### src/rtl/onehot_decode_seq_pkg.sv
// Shared types for the one-hot decode sequencer.
package onehot_pkg;

  typedef enum logic {
    MODE_SINGLE = 1'b0,
    MODE_SWEEP  = 1'b1
  } mode_t;

  typedef enum logic {
    ST_IDLE,
    ST_SWEEP
  } state_t;

endpackage

### src/rtl/onehot_decode_seq_if.sv
// Request/beat handshake bundle for onehot_decode_seq.
interface onehot_decode_seq_if
  import onehot_pkg::*;
#(
  parameter int IDX_W     = 7,
  parameter int NUM_LINES = 2 ** IDX_W
) ();

  logic                 in_valid;
  logic                 in_ready;
  mode_t                in_mode;
  logic [IDX_W-1:0]     in_idx;
  logic                 abort;
  logic                 out_valid;
  logic                 out_ready;
  logic [NUM_LINES-1:0] out_onehot;
  logic [IDX_W-1:0]     out_idx;
  logic                 out_last;
  logic                 out_err;
  logic                 busy;

  // Requester / beat consumer side
  modport master (
    output in_valid, in_mode, in_idx, abort, out_ready,
    input  in_ready, out_valid, out_onehot, out_idx, out_last, out_err, busy
  );

  // Decoder side
  modport slave (
    input  in_valid, in_mode, in_idx, abort, out_ready,
    output in_ready, out_valid, out_onehot, out_idx, out_last, out_err, busy
  );

endinterface

### src/rtl/onehot_decode_seq_decode.sv
// Combinational index to one-hot decoder with out-of-range flag.
module onehot_decode #(
  parameter int IDX_W     = 7,
  parameter int NUM_LINES = 2 ** IDX_W
) (
  input  logic [IDX_W-1:0]     idx,
  output logic [NUM_LINES-1:0] onehot,
  output logic                 range_err
);

  // One extra bit so NUM_LINES == 2**IDX_W is representable
  localparam logic [IDX_W:0]     LIMIT = (IDX_W + 1)'(NUM_LINES);
  localparam logic [NUM_LINES-1:0] ONE = NUM_LINES'(1);

  // Shift a single set bit into place; out-of-range indices give all-zero
  always_comb begin
    range_err = ({1'b0, idx} >= LIMIT);
    onehot    = range_err ? '0 : (ONE << idx);
  end

endmodule

### src/rtl/onehot_decode_seq.sv
// Registered one-hot decoder with SINGLE and SWEEP request modes.
module onehot_decode_seq
  import onehot_pkg::*;
#(
  parameter int IDX_W     = 7,
  parameter int NUM_LINES = 2 ** IDX_W
) (
  input logic                clk,
  input logic                rst,
  onehot_decode_seq_if.slave bus
);

  localparam logic [IDX_W-1:0] LAST_IDX = IDX_W'(NUM_LINES - 1);

  state_t               state;
  logic [IDX_W-1:0]     cnt;
  logic                 adv;
  logic                 accept;
  logic [IDX_W-1:0]     dec_idx;
  logic [NUM_LINES-1:0] dec_oh;
  logic                 dec_err;

  logic                 ov;
  logic [NUM_LINES-1:0] ooh;
  logic [IDX_W-1:0]     oidx;
  logic                 olast;
  logic                 oerr;

  // Handshake qualifiers and decoder operand selection
  always_comb begin
    adv     = !ov | bus.out_ready;
    accept  = bus.in_valid & (state == ST_IDLE) & adv;
    dec_idx = (state == ST_IDLE) ? bus.in_idx : cnt;
  end

  onehot_decode #(
    .IDX_W     (IDX_W),
    .NUM_LINES (NUM_LINES)
  ) u_decode (
    .idx       (dec_idx),
    .onehot    (dec_oh),
    .range_err (dec_err)
  );

  // FSM, sweep counter and output register
  always_ff @(posedge clk or posedge rst) begin
    if (rst) begin
      state <= ST_IDLE;
      cnt   <= '0;
      ov    <= 1'b0;
      ooh   <= '0;
      oidx  <= '0;
      olast <= 1'b0;
      oerr  <= 1'b0;
    end else begin
      case (state)
        ST_IDLE: begin
          if (accept) begin
            ov   <= 1'b1;
            oidx <= bus.in_idx;
            ooh  <= dec_oh;
            oerr <= dec_err;
            // A sweep starting on the final line is a one-beat request and
            // never enters SWEEP; cnt holds the next line to issue.
            if (bus.in_mode == MODE_SWEEP && !dec_err && bus.in_idx != LAST_IDX) begin
              state <= ST_SWEEP;
              olast <= 1'b0;
              cnt   <= bus.in_idx + 1'b1;
            end else begin
              olast <= 1'b1;
            end
          end else if (adv) begin
            ov    <= 1'b0;
            ooh   <= '0;
            oidx  <= '0;
            olast <= 1'b0;
            oerr  <= 1'b0;
          end
        end
        ST_SWEEP: begin
          if (bus.abort) begin
            // Pending beat is kept as-is; only a consumed one is cleared
            state <= ST_IDLE;
            if (adv) begin
              ov    <= 1'b0;
              ooh   <= '0;
              oidx  <= '0;
              olast <= 1'b0;
              oerr  <= 1'b0;
            end
          end else if (adv) begin
            ov    <= 1'b1;
            oidx  <= cnt;
            ooh   <= dec_oh;
            oerr  <= dec_err;
            olast <= (cnt == LAST_IDX);
            if (cnt == LAST_IDX) begin
              state <= ST_IDLE;
            end else begin
              cnt <= cnt + 1'b1;
            end
          end
        end
        default: state <= ST_IDLE;
      endcase
    end
  end

  assign bus.in_ready   = (state == ST_IDLE) & adv;
  assign bus.busy       = (state == ST_SWEEP);
  assign bus.out_valid  = ov;
  assign bus.out_onehot = ooh;
  assign bus.out_idx    = oidx;
  assign bus.out_last   = olast;
  assign bus.out_err    = oerr;

endmodule
### src/flat_wrapper.sv
// flat-port wrapper written by rule: the top's interface ports become plain ports
module onehot_decode_seq_flat import onehot_pkg::*;
#(
  parameter int IDX_W     = 7,
  parameter int NUM_LINES = 2 ** IDX_W
)
  (clk, rst, bus_in_valid, bus_in_mode, bus_in_idx, bus_abort, bus_out_ready, bus_in_ready, bus_out_valid, bus_out_onehot, bus_out_idx, bus_out_last, bus_out_err, bus_busy);
  onehot_decode_seq_if #(.IDX_W(IDX_W), .NUM_LINES(NUM_LINES)) bus_i ();
  input logic clk;
  input logic rst;
  input wire logic [$bits(bus_i.in_valid)-1:0] bus_in_valid;
  input wire logic [$bits(bus_i.in_mode)-1:0] bus_in_mode;
  input wire logic [$bits(bus_i.in_idx)-1:0] bus_in_idx;
  input wire logic [$bits(bus_i.abort)-1:0] bus_abort;
  input wire logic [$bits(bus_i.out_ready)-1:0] bus_out_ready;
  output wire logic [$bits(bus_i.in_ready)-1:0] bus_in_ready;
  output wire logic [$bits(bus_i.out_valid)-1:0] bus_out_valid;
  output wire logic [$bits(bus_i.out_onehot)-1:0] bus_out_onehot;
  output wire logic [$bits(bus_i.out_idx)-1:0] bus_out_idx;
  output wire logic [$bits(bus_i.out_last)-1:0] bus_out_last;
  output wire logic [$bits(bus_i.out_err)-1:0] bus_out_err;
  output wire logic [$bits(bus_i.busy)-1:0] bus_busy;
  assign bus_i.in_valid = bus_in_valid;
  assign bus_i.in_mode = bus_in_mode;
  assign bus_i.in_idx = bus_in_idx;
  assign bus_i.abort = bus_abort;
  assign bus_i.out_ready = bus_out_ready;
  assign bus_in_ready = bus_i.in_ready;
  assign bus_out_valid = bus_i.out_valid;
  assign bus_out_onehot = bus_i.out_onehot;
  assign bus_out_idx = bus_i.out_idx;
  assign bus_out_last = bus_i.out_last;
  assign bus_out_err = bus_i.out_err;
  assign bus_busy = bus_i.busy;
  onehot_decode_seq #(.IDX_W(IDX_W), .NUM_LINES(NUM_LINES)) u_core (.clk(clk), .rst(rst), .bus(bus_i));
endmodule
### config.mk
export PLATFORM = ihp-sg13g2
export DESIGN_NAME = onehot_decode_seq_flat
export DESIGN_NICKNAME = d
export VERILOG_FILES = /design/src/rtl/onehot_decode_seq_pkg.sv /design/src/rtl/onehot_decode_seq_if.sv /design/src/rtl/onehot_decode_seq_decode.sv /design/src/rtl/onehot_decode_seq.sv /design/src/flat_wrapper.sv
export SDC_FILE = /design/constraint.sdc
export NUM_CORES = 1
export LEC_CHECK = 0
export ABC_AREA = 0
export BUFFER_PORTS_ARGS = -buffer_cell sg13g2_buf_4
export CAP_MARGIN = 30
export CORE_MARGIN = 17
export CORE_UTILIZATION = 49
export DETAILED_ROUTE_END_ITERATION = 7
export GPL_ROUTABILITY_DRIVEN = 0
export HOLD_SLACK_MARGIN = 0.12
export PLACE_DENSITY_LB_ADDON = 0.1
export SKIP_CTS_REPAIR_TIMING = 1
export SLEW_MARGIN = 20
export SYNTH_ARGS = -nofsm -noshare
export SYNTH_HDL_FRONTEND = slang
export SYNTH_SLANG_ARGS = --single-unit
### constraint.sdc
create_clock -name clk -period 3 [get_ports clk]
set_clock_uncertainty 0.05 [all_clocks]
set_input_delay 0.45 -clock clk [delete_from_list [all_inputs] [get_ports clk]]
set_output_delay 0.45 -clock clk [all_outputs]
set_load 0.005 [all_outputs]
==> results of run 1 <==
==> sequential cells by signal (all words and copies together) (netlist names) <==
name and count:
u_core.bus.busy 1, u_core.bus.out_err 1, u_core.bus.out_idx 7, u_core.bus.out_last 1, u_core.bus.out_onehot 128, u_core.bus.out_valid 1, u_core.cnt 7
==> where the power goes <==
group          switching (mW)  internal (mW)  total [mW]
logic                   0.290          0.182       0.472
registers              0.0787           2.76        2.84
clock network           0.710           1.59        2.30
total                    1.08           4.53        5.61
==> cell type report <==
cell class | instances | area share (%)
Inverter | 11 | 0.411
Sequential cell | 146 | 47.6
Clock buffer | 49 | 10.0
Timing Repair Buffer | 209 | 17.5
Clock inverter | 14 | 0.508
Multi-Input combinational cell | 406 | 24.0
==> through the flow <==
stage | setup WS (ns) | hold WS (ns) | total power [mW] | instances
floorplan | 1.02 | 0.213 | 3.20 | 614
global placement | 1.20 | 0.222 | 3.32 | 772
detailed placement | 1.13 | 0.219 | 3.33 | 772
CTS | 1.14 | 0.227 | 5.62 | 835
global route | 0.899 | 0.233 | 5.77 | 835
finish | 1.10 | 0.231 | 5.61 | 835
==> layer usage <==
metal | vias to the layer above | track usage [%] | part of all wire (%)
Metal1 | 2601 | - | -
Metal2 | 2480 | 24.7 | 51
Metal3 | 118 | 16.5 | 46
Metal4 | 0 | 0.103 | 2.9
Metal5 | - | 0 | 0
==> final timing paths <==
check,slack (ns),start,endpoint,cells after the start
min in group asynchronous,0.30,rst,u_core.bus.out_onehot[7],2
max in group asynchronous,1.72,rst,u_core.bus.out_onehot[102],6
worst min-delay path,0.23,u_core.bus.out_onehot[75],u_core.bus.out_onehot[75],2
worst max-delay path,1.10,u_core.bus.busy,u_core.bus.out_onehot[20],8
worst max register to register,1.10,u_core.bus.busy,u_core.bus.out_onehot[20],8
worst min register to register,0.23,u_core.bus.out_onehot[75],u_core.bus.out_onehot[75],2
==> worst max-delay path: cells and delay by family (launching register included) <==
family | cells | cell delay (ns)
buffers and inverters | 4 | 0.68
and+or+nand+nor | 2 | 0.44
AOI/OAI and AO/OA | 2 | 0.32
DFF | 1 | 0.25
==> Yosys cell counts <==
cell	instances
nand2_1	151
nand2b_1	14
buf_8	6
nor2b_2	2
a21o_1	2
and3_1	1
a21oi_1	2
xor2_1	1
nand3_1	12
dfrbpq_1	146
nand2_2	1
buf_1	31
nand3b_1	7
or2_1	6
nor2_1	11
nor3_1	3
nand2b_2	1
a22oi_1	12
buf_4	2
a21oi_2	1
nor2b_1	12
and4_1	1
xnor2_1	5
buf_2	12
nand4_1	2
mux2_1	9
and2_1	3
inv_1	11
o21ai_1	146
a221oi_1	1
==> cells by family (layout without fill, tap and decap cells) <==
| logic type | after synthesis | in the layout | synth area share [%] |
|---|---|---|---|
| AO/OA/AOI/OAI | 164 | 164 | 13.5 |
| XOR/XNOR | 6 | 6 | 0.770 |
| buffers and inverters | 62 | 283 | 4.99 |
| flip-flops | 146 | 146 | 63.2 |
| multiplexers | 9 | 9 | 1.44 |
| AND/OR/NAND/NOR | 227 | 227 | 16.1 |
==> impl_metrics.sql, run 1 <==
INSERT INTO impl_metrics (metric_group, metric, value, unit) VALUES
('global_route', 'first_global_vias', '5465', ''),
('detailed_routing', 'post_drt_wl_per_cell', '31.6', 'µm'),
('logic_synthesis', 'synthesized_netlist_net_count', '627', ''),
('clocking', 'ctsHtreeMaxLevel', '5', ''),
('floorplanning', 'num_rows', '39', ''),
('logic_synthesis', 'netlist.area_leader.share', '63.2', '%'),
('logic_synthesis', 'syn-cell-area', '11300', 'µm²'),
('final_layout', 'final_common_cell', 'buf_4', ''),
('worst_setup_path', 'critPathLaunchType', 'flop', ''),
('clocking', 'cts.root.buffer_cell', 'buf_8', ''),
('floorplanning', 'ioPinCount', '153', ''),
('place', 'place.detailed.hpwl', '19800', 'µm'),
('floorplanning', 'design.core.area', '22300', 'µm²'),
('detailed_routing', 'via_to_cell_ratio', '6.23', ''),
('floorplanning', 'die_area', '34600', 'µm²'),
('detailed_routing', 'metal4RoutedLength', '757', 'µm'),
('timing', 'achievable-frequency', '527', 'MHz'),
('timing', 'period_needed', '1.90', 'ns'),
('clocking', 'clk-insertion-delay-late', '0.36', 'ns'),
('logic_synthesis', 'postSynthAreaPerCell', '18.4', 'µm²'),
('detailed_routing', 'total_metal3_wirelength_after_detailed_routing', '12100', 'µm'),
('place', 'place.port_buffers', '152', ''),
('worst_setup_path', 'timing.critical_path.slowest_stage_cell', 'nand2_1', ''),
('timing', 'post-route-period-util', '63.2', '%'),
('worst_setup_path', 'worst-endpoint-arrival', '2.06', 'ns'),
('worst_setup_path', 'crit_fanout', '8', ''),
('timing', 'maxSlewHeadroom', '78.6', '%'),
('power_and_ir_drop', 'vdd.ir_drop.worst', '0.00433', 'V'),
('floorplanning', 'tap_cells', '0', ''),
('timing', 'totalNegativeSetupSlack', '0', 'ns'),
('min_path', 'hp-class', 'flop to flop', ''),
('detailed_routing', 'overall_via_count_from_detail_route', '5199', ''),
('final_layout', 'areaGrowthSynthToFinish', '32.7', '%'),
('detailed_routing', 'postRouteWirelength', '26400', 'µm'),
('job', 'cap_viol_max_count', '0', ''),
('clocking', 'cts_tree', 'built', ''),
('logic_synthesis', 'seq_area_frac_synth', '63.2', '%'),
('global_route', 'remaining_global_route_overflow', '0', ''),
('global_route', 'number_of_antenna_violations_at_the_first_check_in_global_routing', '0', ''),
('logic_synthesis', 'yosysTopAreaCell', 'dfrbpq_1', ''),
('status', 'run_status', 'complete, but fails checks', ''),
('clocking', 'clock_sink_count', '146', ''),
('power_and_ir_drop', 'power_per_cell_area', '374', 'nW/µm²'),
('final_layout', 'finish.utilization', '67.4', '%'),
('logic_synthesis', 'yosysWarnings', '1', ''),
('final_layout', 'regArea', '7150', 'µm²'),
('final_layout', 'layout_cell_area_excl_fill', '15000', 'µm²'),
('worst_setup_path', 'crit_required', '3.16', 'ns'),
('timing', 'worst-slew-pin-transition', '0.535', 'ns'),
('final_layout', 'fill_cells', '1048', ''),
('global_route', 'grt_first_pass_wirelength', '39700', 'µm'),
('worst_setup_path', 'path_class', 'flop to flop', ''),
('logic_synthesis', 'count_of_distinct_cell_types_in_the_synthesized_netlist', '30', ''),
('worst_setup_path', 'critical-path-max-stage-delay', '0.37', 'ns'),
('worst_setup_path', 'crit_chain', 'buf_1, buf_1, buf_1, nor2b_1, a21oi_1, buf_1, nand2_1, o21ai_1', ''),
('detailed_routing', 'drt-pass1-iter-count', '4', ''),
('final_layout', 'layout.nets', '836', ''),
('final_layout', 'mostFrequentLayoutCells', 'buf_4, nand2_1, o21ai_1, dfrbpq_1, buf_1', ''),
('logic_synthesis', 'post_synth_main_area_contributors', 'dfrbpq_1, o21ai_1, nand2_1', ''),
('floorplanning', 'start_util', '50.8', '%'),
('timing', 'fanout_violations', '1', ''),
('timing', 'report.final.slew_viol_count', '0', ''),
('detailed_routing', 'initialDrtViolationCount', '281', ''),
('worst_setup_path', 'crit_top_cell', 'buf_1', ''),
('timing', 'rsz0062_at_grt', 'false', ''),
('place', 'place_area', '13400', 'µm²'),
('global_route', 'grt_start_max_net_pins', '17', ''),
('status', 'violations', 'fanout limit', ''),
('final_layout', 'area_of_combinational_cells_with_multiple_inputs', '3600', 'µm²'),
('clocking', 'clkSlewWorstSetupHoldPaths', '0.03', 'ns'),
('timing', 'hold_viol_final', '0', '');
No activity file was read; power rests on OpenSTA's default activity.
==> run 2: changes to the inputs <==
Settings changed: ABC_AREA 0 to 1.
Clock period 3 ns to 1.7 ns, I/O delays scaled along.
==> impl_metrics.sql, run 2 <==
INSERT INTO impl_metrics (metric_group, metric, value, unit) VALUES
('worst_setup_path', 'crit_required', '1.90', 'ns'),
('power_and_ir_drop', 'power_per_cell_area', '654', 'nW/µm²'),
('floorplanning', 'die_height', '189', 'µm'),
('final_layout', 'n_antenna_cell', '0', ''),
('place', 'detailedPlace.worstSlack', '0.0829', 'ns'),
('logic_synthesis', 'postSynth.topFlopCell', 'dfrbpq_1', ''),
('logic_synthesis', 'yosysWarnings', '1', ''),
('place', 'place.detailed.hpwl', '21700', 'µm'),
('logic_synthesis', 'synth_seq_cells', '146', ''),
('logic_synthesis', 'count_of_distinct_cell_types_in_the_synthesized_netlist', '25', ''),
('timing', 'period_needed', '1.60', 'ns'),
('clocking', 'cts.root.buffer_cell', 'buf_8', ''),
('global_route', 'remaining_global_route_overflow', '0', ''),
('timing', 'hold_slack', '0.156', 'ns'),
('worst_setup_path', 'reg2reg_depth', '8', ''),
('worst_setup_path', 'critical_path.startpoint', 'u_core.bus.busy', ''),
('detailed_routing', 'post_drt_wl_per_cell', '29.2', 'µm'),
('timing', 'post-route-period-util', '94.2', '%'),
('final_layout', 'finish.cell_count_without_fillers', '958', ''),
('clocking', 'clkSlewWorstSetupHoldPaths', '0.03', 'ns'),
('detailed_routing', 'detail_route.drc_violations', '0', ''),
('global_route', 'first_global_vias', '5989', ''),
('worst_setup_path', 'worst-endpoint-arrival', '1.80', 'ns'),
('timing', 'finalSetupViolCount', '0', ''),
('worst_setup_path', 'regToRegSetupSlack', '0.1', 'ns'),
('final_layout', 'mostFrequentLayoutCells', 'nand2_1, buf_4, o21ai_1', ''),
('worst_setup_path', 'crit_fanout', '8', ''),
('clocking', 'clk-insertion-delay-late', '0.37', 'ns'),
('logic_synthesis', 'synth-simple-area-share', '20.2', '%'),
('final_layout', 'areaGrowthSynthToFinish', '34.8', '%'),
('job', 'cap_viol_max_count', '0', ''),
('worst_setup_path', 'r2r-start', 'u_core.bus.busy', ''),
('logic_synthesis', 'synth_compound_gate_area_share', '12.0', '%'),
('logic_synthesis', 'syn-cell-area', '11700', 'µm²'),
('power_and_ir_drop', 'totalPowerFinal', '10.3', 'mW'),
('final_layout', 'layout.nets', '959', ''),
('floorplanning', 'start_util', '50.2', '%'),
('final_layout', 'largest_register_ffs', '128', ''),
('worst_setup_path', 'worst_setup_path_endpoint', 'u_core.bus.out_onehot[51]', ''),
('global_route', 'grt_first_pass_wirelength', '43200', 'µm'),
('timing', 'hold_viol_final', '0', ''),
('logic_synthesis', 'largest_family_of_logic_cells_by_synthesized_area', 'simple AND/OR/NAND/NOR gates', ''),
('worst_setup_path', 'cp-end-kind', 'flop', ''),
('logic_synthesis', 'synth_cells', '682', ''),
('power_and_ir_drop', 'p_leak', '596', 'nW'),
('global_route', 'global_route.usage.total', '10.7', '%'),
('place', 'place.port_buffers', '152', ''),
('logic_synthesis', 'postSynthAreaPerCell', '17.2', 'µm²'),
('clocking', 'cts_max_path_buffers', '3', ''),
('logic_synthesis', 'netlist.area_leader.share', '61.1', '%'),
('floorplanning', 'num_rows', '40', ''),
('min_path', 'hp-class', 'primary input to async pin', ''),
('logic_synthesis', 'synth.mux.area_fraction', '0', '%'),
('detailed_routing', 'overall_via_count_from_detail_route', '5637', ''),
('timing', 'achievable-frequency', '624', 'MHz'),
('place', 'place_area', '14100', 'µm²'),
('floorplanning', 'chipWidth', '189', 'µm'),
('timing', 'fanout_violations', '1', ''),
('floorplanning', 'design.core.area', '23300', 'µm²'),
('clocking', 'cts_tree', 'built', ''),
('logic_synthesis', 'post_synth_most_frequent_cells', 'nand2_1, o21ai_1, dfrbpq_1', ''),
('global_route', 'number_of_antenna_violations_at_the_first_check_in_global_routing', '0', ''),
('logic_synthesis', 'seq_area_frac_synth', '61.1', '%'),
('worst_setup_path', 'crit-reg2reg-capture', 'u_core.bus.out_onehot[51]', ''),
('detailed_routing', 'drt-pass1-iter-count', '4', ''),
('logic_synthesis', 'yosysTopAreaCell', 'dfrbpq_1', ''),
('detailed_routing', 'via_to_cell_ratio', '5.88', ''),
('final_layout', 'layout_cell_area_excl_fill', '15800', 'µm²'),
('timing', 'maxSlewHeadroom', '88.3', '%'),
('timing', 'setup_ws', '0.0979', 'ns'),
('timing', 'totalNegativeSetupSlack', '0', 'ns'),
('logic_synthesis', 'post_synth_xor_area_fraction', '0.372', '%'),
('final_layout', 'finish.utilization', '67.7', '%'),
('clocking', 'ctsHtreeMaxLevel', '5', ''),
('status', 'violations', 'fanout limit', ''),
('logic_synthesis', 'synthesized_netlist_net_count', '695', ''),
('final_layout', 'post_route_cells_drive_above_1_share', '24.1', '%'),
('worst_setup_path', 'path_class', 'flop to flop', ''),
('detailed_routing', 'initialDrtViolationCount', '306', ''),
('place', 'dp_cells', '893', ''),
('floorplanning', 'tap_cells', '0', ''),
('detailed_routing', 'postRouteWirelength', '28000', 'µm'),
('detailed_routing', 'ant_nets', '0', ''),
('final_layout', 'final_common_cell', 'nand2_1', ''),
('logic_synthesis', 'post_synth_main_area_contributors', 'dfrbpq_1, nand2_1, o21ai_1', ''),
('timing', 'rsz0062_at_grt', 'true', ''),
('floorplanning', 'ioPinCount', '153', ''),
('clocking', 'cts_made_buffers', '49', ''),
('worst_setup_path', 'critPathLaunchType', 'flop', ''),
('global_route', 'grt_start_max_net_pins', '17', ''),
('clocking', 'clock_sink_count', '146', ''),
('power_and_ir_drop', 'vdd.ir_drop.worst', '0.00699', 'V'),
('status', 'run_status', 'complete, but fails checks', ''),
('logic_synthesis', 'yosysMostFrequentCell', 'nand2_1', ''),
('timing', 'report.final.slew_viol_count', '0', ''),
('final_layout', 'fill_cells', '1124', ''),
('floorplanning', 'die_area', '35600', 'µm²'),
('timing', 'worst-slew-pin-transition', '0.292', 'ns');
run 2: cell count changes after synthesis, moves of 7 or more:
cell	delta
nand2_1	+69
nor2_1	+23
nor3_1	+15
inv_1	+13
a22oi_1	-12
nand2b_1	-11
buf_2	-9
mux2_1	-9
nor2b_1	-9
buf_1	-7
nand3b_1	-7
run 2: where the power goes:
group | internal, mW | total [mW] | switching [mW]
clock network | 2.81 | 4.04 | 1.23
logic | 0.415 | 1.26 | 0.845
registers | 4.92 | 5.01 | 0.0947
total | 8.15 | 10.3 | 2.17
run 2: cells by family (layout without fill, tap and decap cells):
group,count (synthesis),after routing
and+or+nand+nor,307,307
AOI/OAI and AO/OA,154,154
DFF,146,146
buffers and inverters,72,348
xor gates and xnor gates,3,3
run 2: cell type report:
type | instances | area (µm²) | area share [%]
sequential | 146 | 7150 | 45.3
multi-input combinational | 464 | 3850 | 24.4
timing repair buffer | 256 | 3000 | 19.0
clock buffer | 49 | 1500 | 9.53
inverter | 29 | 191 | 1.21
clock inverter | 14 | 76.2 | 0.483
run 2: how the worst min path moves through the flow:
stage / from / end / slack [ns] / cells past startpoint
floorplan: u_core.bus.out_err / u_core.bus.out_err / 0.21 / 1
global placement: u_core.bus.out_err / u_core.bus.out_err / 0.22 / 1
detailed placement: u_core.bus.out_err / u_core.bus.out_err / 0.22 / 1
CTS: bus_in_mode / u_core.bus.busy / 0.04 / 3
global route: rst / u_core.bus.out_onehot[6] / 0.16 / 3
finish: rst / u_core.bus.out_onehot[6] / 0.16 / 3
run 2: per-layer routing:
layer   routed length (µm)  GRT usage [%]  up-vias  part of all wire, %
Metal1                   -              -     2891                    -
Metal2               14800           27.0     2649                   53
Metal3               12500           16.8       97                   45
Metal4                 689         0.0626        0                  2.5
Metal5                   0              0        -                    0
run 2: worst max-delay path, stage by stage, from the launching register on:
cell and delay (ns):
dfrbpq_1 0.25, buf_1 0.15, nor2_1 0.07, nor2b_2 0.14, inv_1 0.16, buf_1 0.16
nor3_1 0.24, nand2_1 0.15, o21ai_1 0.11
==> run 3: changes to the inputs <==
Settings changed: HOLD_SLACK_MARGIN 0.12 to 0.08, PLACE_DENSITY set to 0.77, PLACE_DENSITY_LB_ADDON 0.1 to unset, RECOVER_POWER set to 100.
==> impl_metrics.sql, run 3 (synthesized netlist as in run 2, its figures left out) <==
INSERT INTO impl_metrics (metric_group, metric, value, unit) VALUES
('timing', 'post-route-period-util', '97.5', '%'),
('floorplanning', 'die_height', '189', 'µm'),
('global_route', 'grt_first_pass_wirelength', '43400', 'µm'),
('timing', 'finalSetupViolCount', '0', ''),
('timing', 'worst-slew-pin-transition', '0.300', 'ns'),
('place', 'place.port_buffers', '152', ''),
('floorplanning', 'num_rows', '40', ''),
('timing', 'totalNegativeSetupSlack', '0', 'ns'),
('final_layout', 'mostFrequentLayoutCells', 'nand2_1, o21ai_1, dfrbpq_1', ''),
('timing', 'fanout_violations', '1', ''),
('power_and_ir_drop', 'totalPowerFinal', '10.3', 'mW'),
('detailed_routing', 'detail_route.drc_violations', '0', ''),
('place', 'detailedPlace.worstSlack', '0.0154', 'ns'),
('clocking', 'cts.root.buffer_cell', 'buf_8', ''),
('clocking', 'cts_tree', 'built', ''),
('worst_setup_path', 'r2r-start', 'u_core.bus.busy', ''),
('final_layout', 'post_route_cells_drive_above_1_share', '10.5', '%'),
('detailed_routing', 'postRouteWirelength', '28700', 'µm'),
('detailed_routing', 'via_to_cell_ratio', '6.34', ''),
('worst_setup_path', 'crit_fanout', '8', ''),
('place', 'place_area', '14100', 'µm²'),
('worst_setup_path', 'regToRegSetupSlack', '0.04', 'ns'),
('place', 'place.detailed.hpwl', '21800', 'µm'),
('final_layout', 'largest_register_ffs', '128', ''),
('global_route', 'remaining_global_route_overflow', '0', ''),
('worst_setup_path', 'path_class', 'flop to flop', ''),
('detailed_routing', 'ant_nets', '0', ''),
('timing', 'hold_viol_final', '0', ''),
('power_and_ir_drop', 'p_leak', '580', 'nW'),
('worst_setup_path', 'cp-end-kind', 'flop', ''),
('status', 'violations', 'fanout limit', ''),
('clocking', 'clkSlewWorstSetupHoldPaths', '0.03', 'ns'),
('timing', 'period_needed', '1.66', 'ns'),
('worst_setup_path', 'critPathLaunchType', 'flop', ''),
('final_layout', 'areaGrowthSynthToFinish', '34.0', '%'),
('worst_setup_path', 'crit_required', '1.87', 'ns'),
('detailed_routing', 'initialDrtViolationCount', '425', ''),
('clocking', 'cts_made_buffers', '49', ''),
('global_route', 'number_of_antenna_violations_at_the_first_check_in_global_routing', '0', ''),
('floorplanning', 'tap_cells', '0', ''),
('timing', 'achievable-frequency', '603', 'MHz'),
('global_route', 'first_global_vias', '6012', ''),
('detailed_routing', 'post_drt_wl_per_cell', '30.2', 'µm'),
('timing', 'maxSlewHeadroom', '88.0', '%'),
('floorplanning', 'start_util', '50.2', '%'),
('global_route', 'grt_start_max_net_pins', '17', ''),
('worst_setup_path', 'critical-path-max-stage-delay', '0.24', 'ns'),
('clocking', 'ctsHtreeMaxLevel', '5', ''),
('detailed_routing', 'drt-pass1-iter-count', '5', ''),
('worst_setup_path', 'timing.critical_path.slowest_stage_cell', 'nor3_1', ''),
('timing', 'rsz0062_at_grt', 'true', ''),
('final_layout', 'layout.nets', '951', ''),
('power_and_ir_drop', 'power_per_cell_area', '656', 'nW/µm²'),
('floorplanning', 'chipWidth', '189', 'µm'),
('min_path', 'hp-class', 'primary input to flop', ''),
('worst_setup_path', 'crit-reg2reg-capture', 'u_core.bus.out_onehot[85]', ''),
('min_path', 'hold_end', 'u_core.bus.busy', ''),
('floorplanning', 'ioPinCount', '153', ''),
('min_path', 'min_delay_path_depth', '3', ''),
('power_and_ir_drop', 'vdd.ir_drop.worst', '0.0116', 'V'),
('worst_setup_path', 'worst-endpoint-arrival', '1.83', 'ns'),
('status', 'run_status', 'complete, but fails checks', ''),
('detailed_routing', 'overall_via_count_from_detail_route', '6023', ''),
('clocking', 'cts_max_path_buffers', '3', ''),
('clocking', 'clk-insertion-delay-late', '0.37', 'ns'),
('timing', 'setup_ws', '0.0420', 'ns'),
('global_route', 'global_route.usage.total', '10.7', '%'),
('clocking', 'clock_sink_count', '146', ''),
('timing', 'report.final.slew_viol_count', '0', ''),
('final_layout', 'n_antenna_cell', '0', ''),
('final_layout', 'layout_cell_area_excl_fill', '15700', 'µm²'),
('final_layout', 'final_common_cell', 'nand2_1', ''),
('min_path', 'launch_instance_of_the_worst_min_delay_path', 'bus_in_valid', ''),
('worst_setup_path', 'reg2reg_depth', '10', ''),
('worst_setup_path', 'crit_chain', 'buf_2, inv_2, nand2_1, nand2_2, inv_1, nor2_1, nand2_2, nor3_1, nand2_1, o21ai_1', ''),
('job', 'cap_viol_max_count', '0', ''),
('floorplanning', 'design.core.area', '23300', 'µm²'),
('floorplanning', 'die_area', '35600', 'µm²');
-- run 3: how the worst max path moves through the flow --
stage | startpoint | slack, ns | to
floorplan | u_core.bus.busy | 0.46 | u_core.cnt[6]
global placement | u_core.bus.busy | 0.16 | u_core.bus.out_onehot[43]
detailed placement | u_core.bus.busy | 0.02 | u_core.bus.out_onehot[74]
CTS | u_core.bus.busy | -0.005 | u_core.bus.out_onehot[74]
global route | u_core.bus.busy | -0.06 | u_core.bus.out_onehot[85]
finish | u_core.bus.busy | 0.04 | u_core.bus.out_onehot[85]
-- run 3: through the flow --
stage	std cells	util, %	hold WS (ns)
after detailed placement	886	60.5	0.230
after global placement	886	60.5	0.221
final	950	67.3	0.108
after global routing	950	67.3	0.101
after CTS	949	67.2	0.0546
after floorplan	682	-	0.215
-- run 3: layout make-up --
type / count / area (µm²)
clock inverters: 14 / 76.2
clock buffers: 49 / 1500
inverters: 29 / 185
multi-input cells: 464 / 3840
fillers: 1106 / 7610
flip-flops and latches: 146 / 7150
repair buffers: 248 / 2920
-- run 3: critical path: cells and delay by family, from the launching register on --
family / cells / cell delay (ns)
buf+inv: 3 / 0.27
simple gates: 6 / 0.83
compound gates: 1 / 0.15
flops: 1 / 0.21
-- run 3: power breakdown --
part / switching [mW] / internal (mW) / total [mW]
registers: 0.0842 / 4.92 / 5.00
clock network: 1.26 / 2.81 / 4.07
logic: 0.836 / 0.390 / 1.23
total: 2.18 / 8.12 / 10.3
-- run 3: routing by layer --
metal   up-vias  share of wire [%]  track usage, %  wire length (µm)
Metal5        -              0.070               0                20
Metal4        6                4.8           0.301              1360
Metal3      246                 44            16.7             12700
Metal2     2891                 51            26.8             14600
Metal1     2880                  -               -                 -
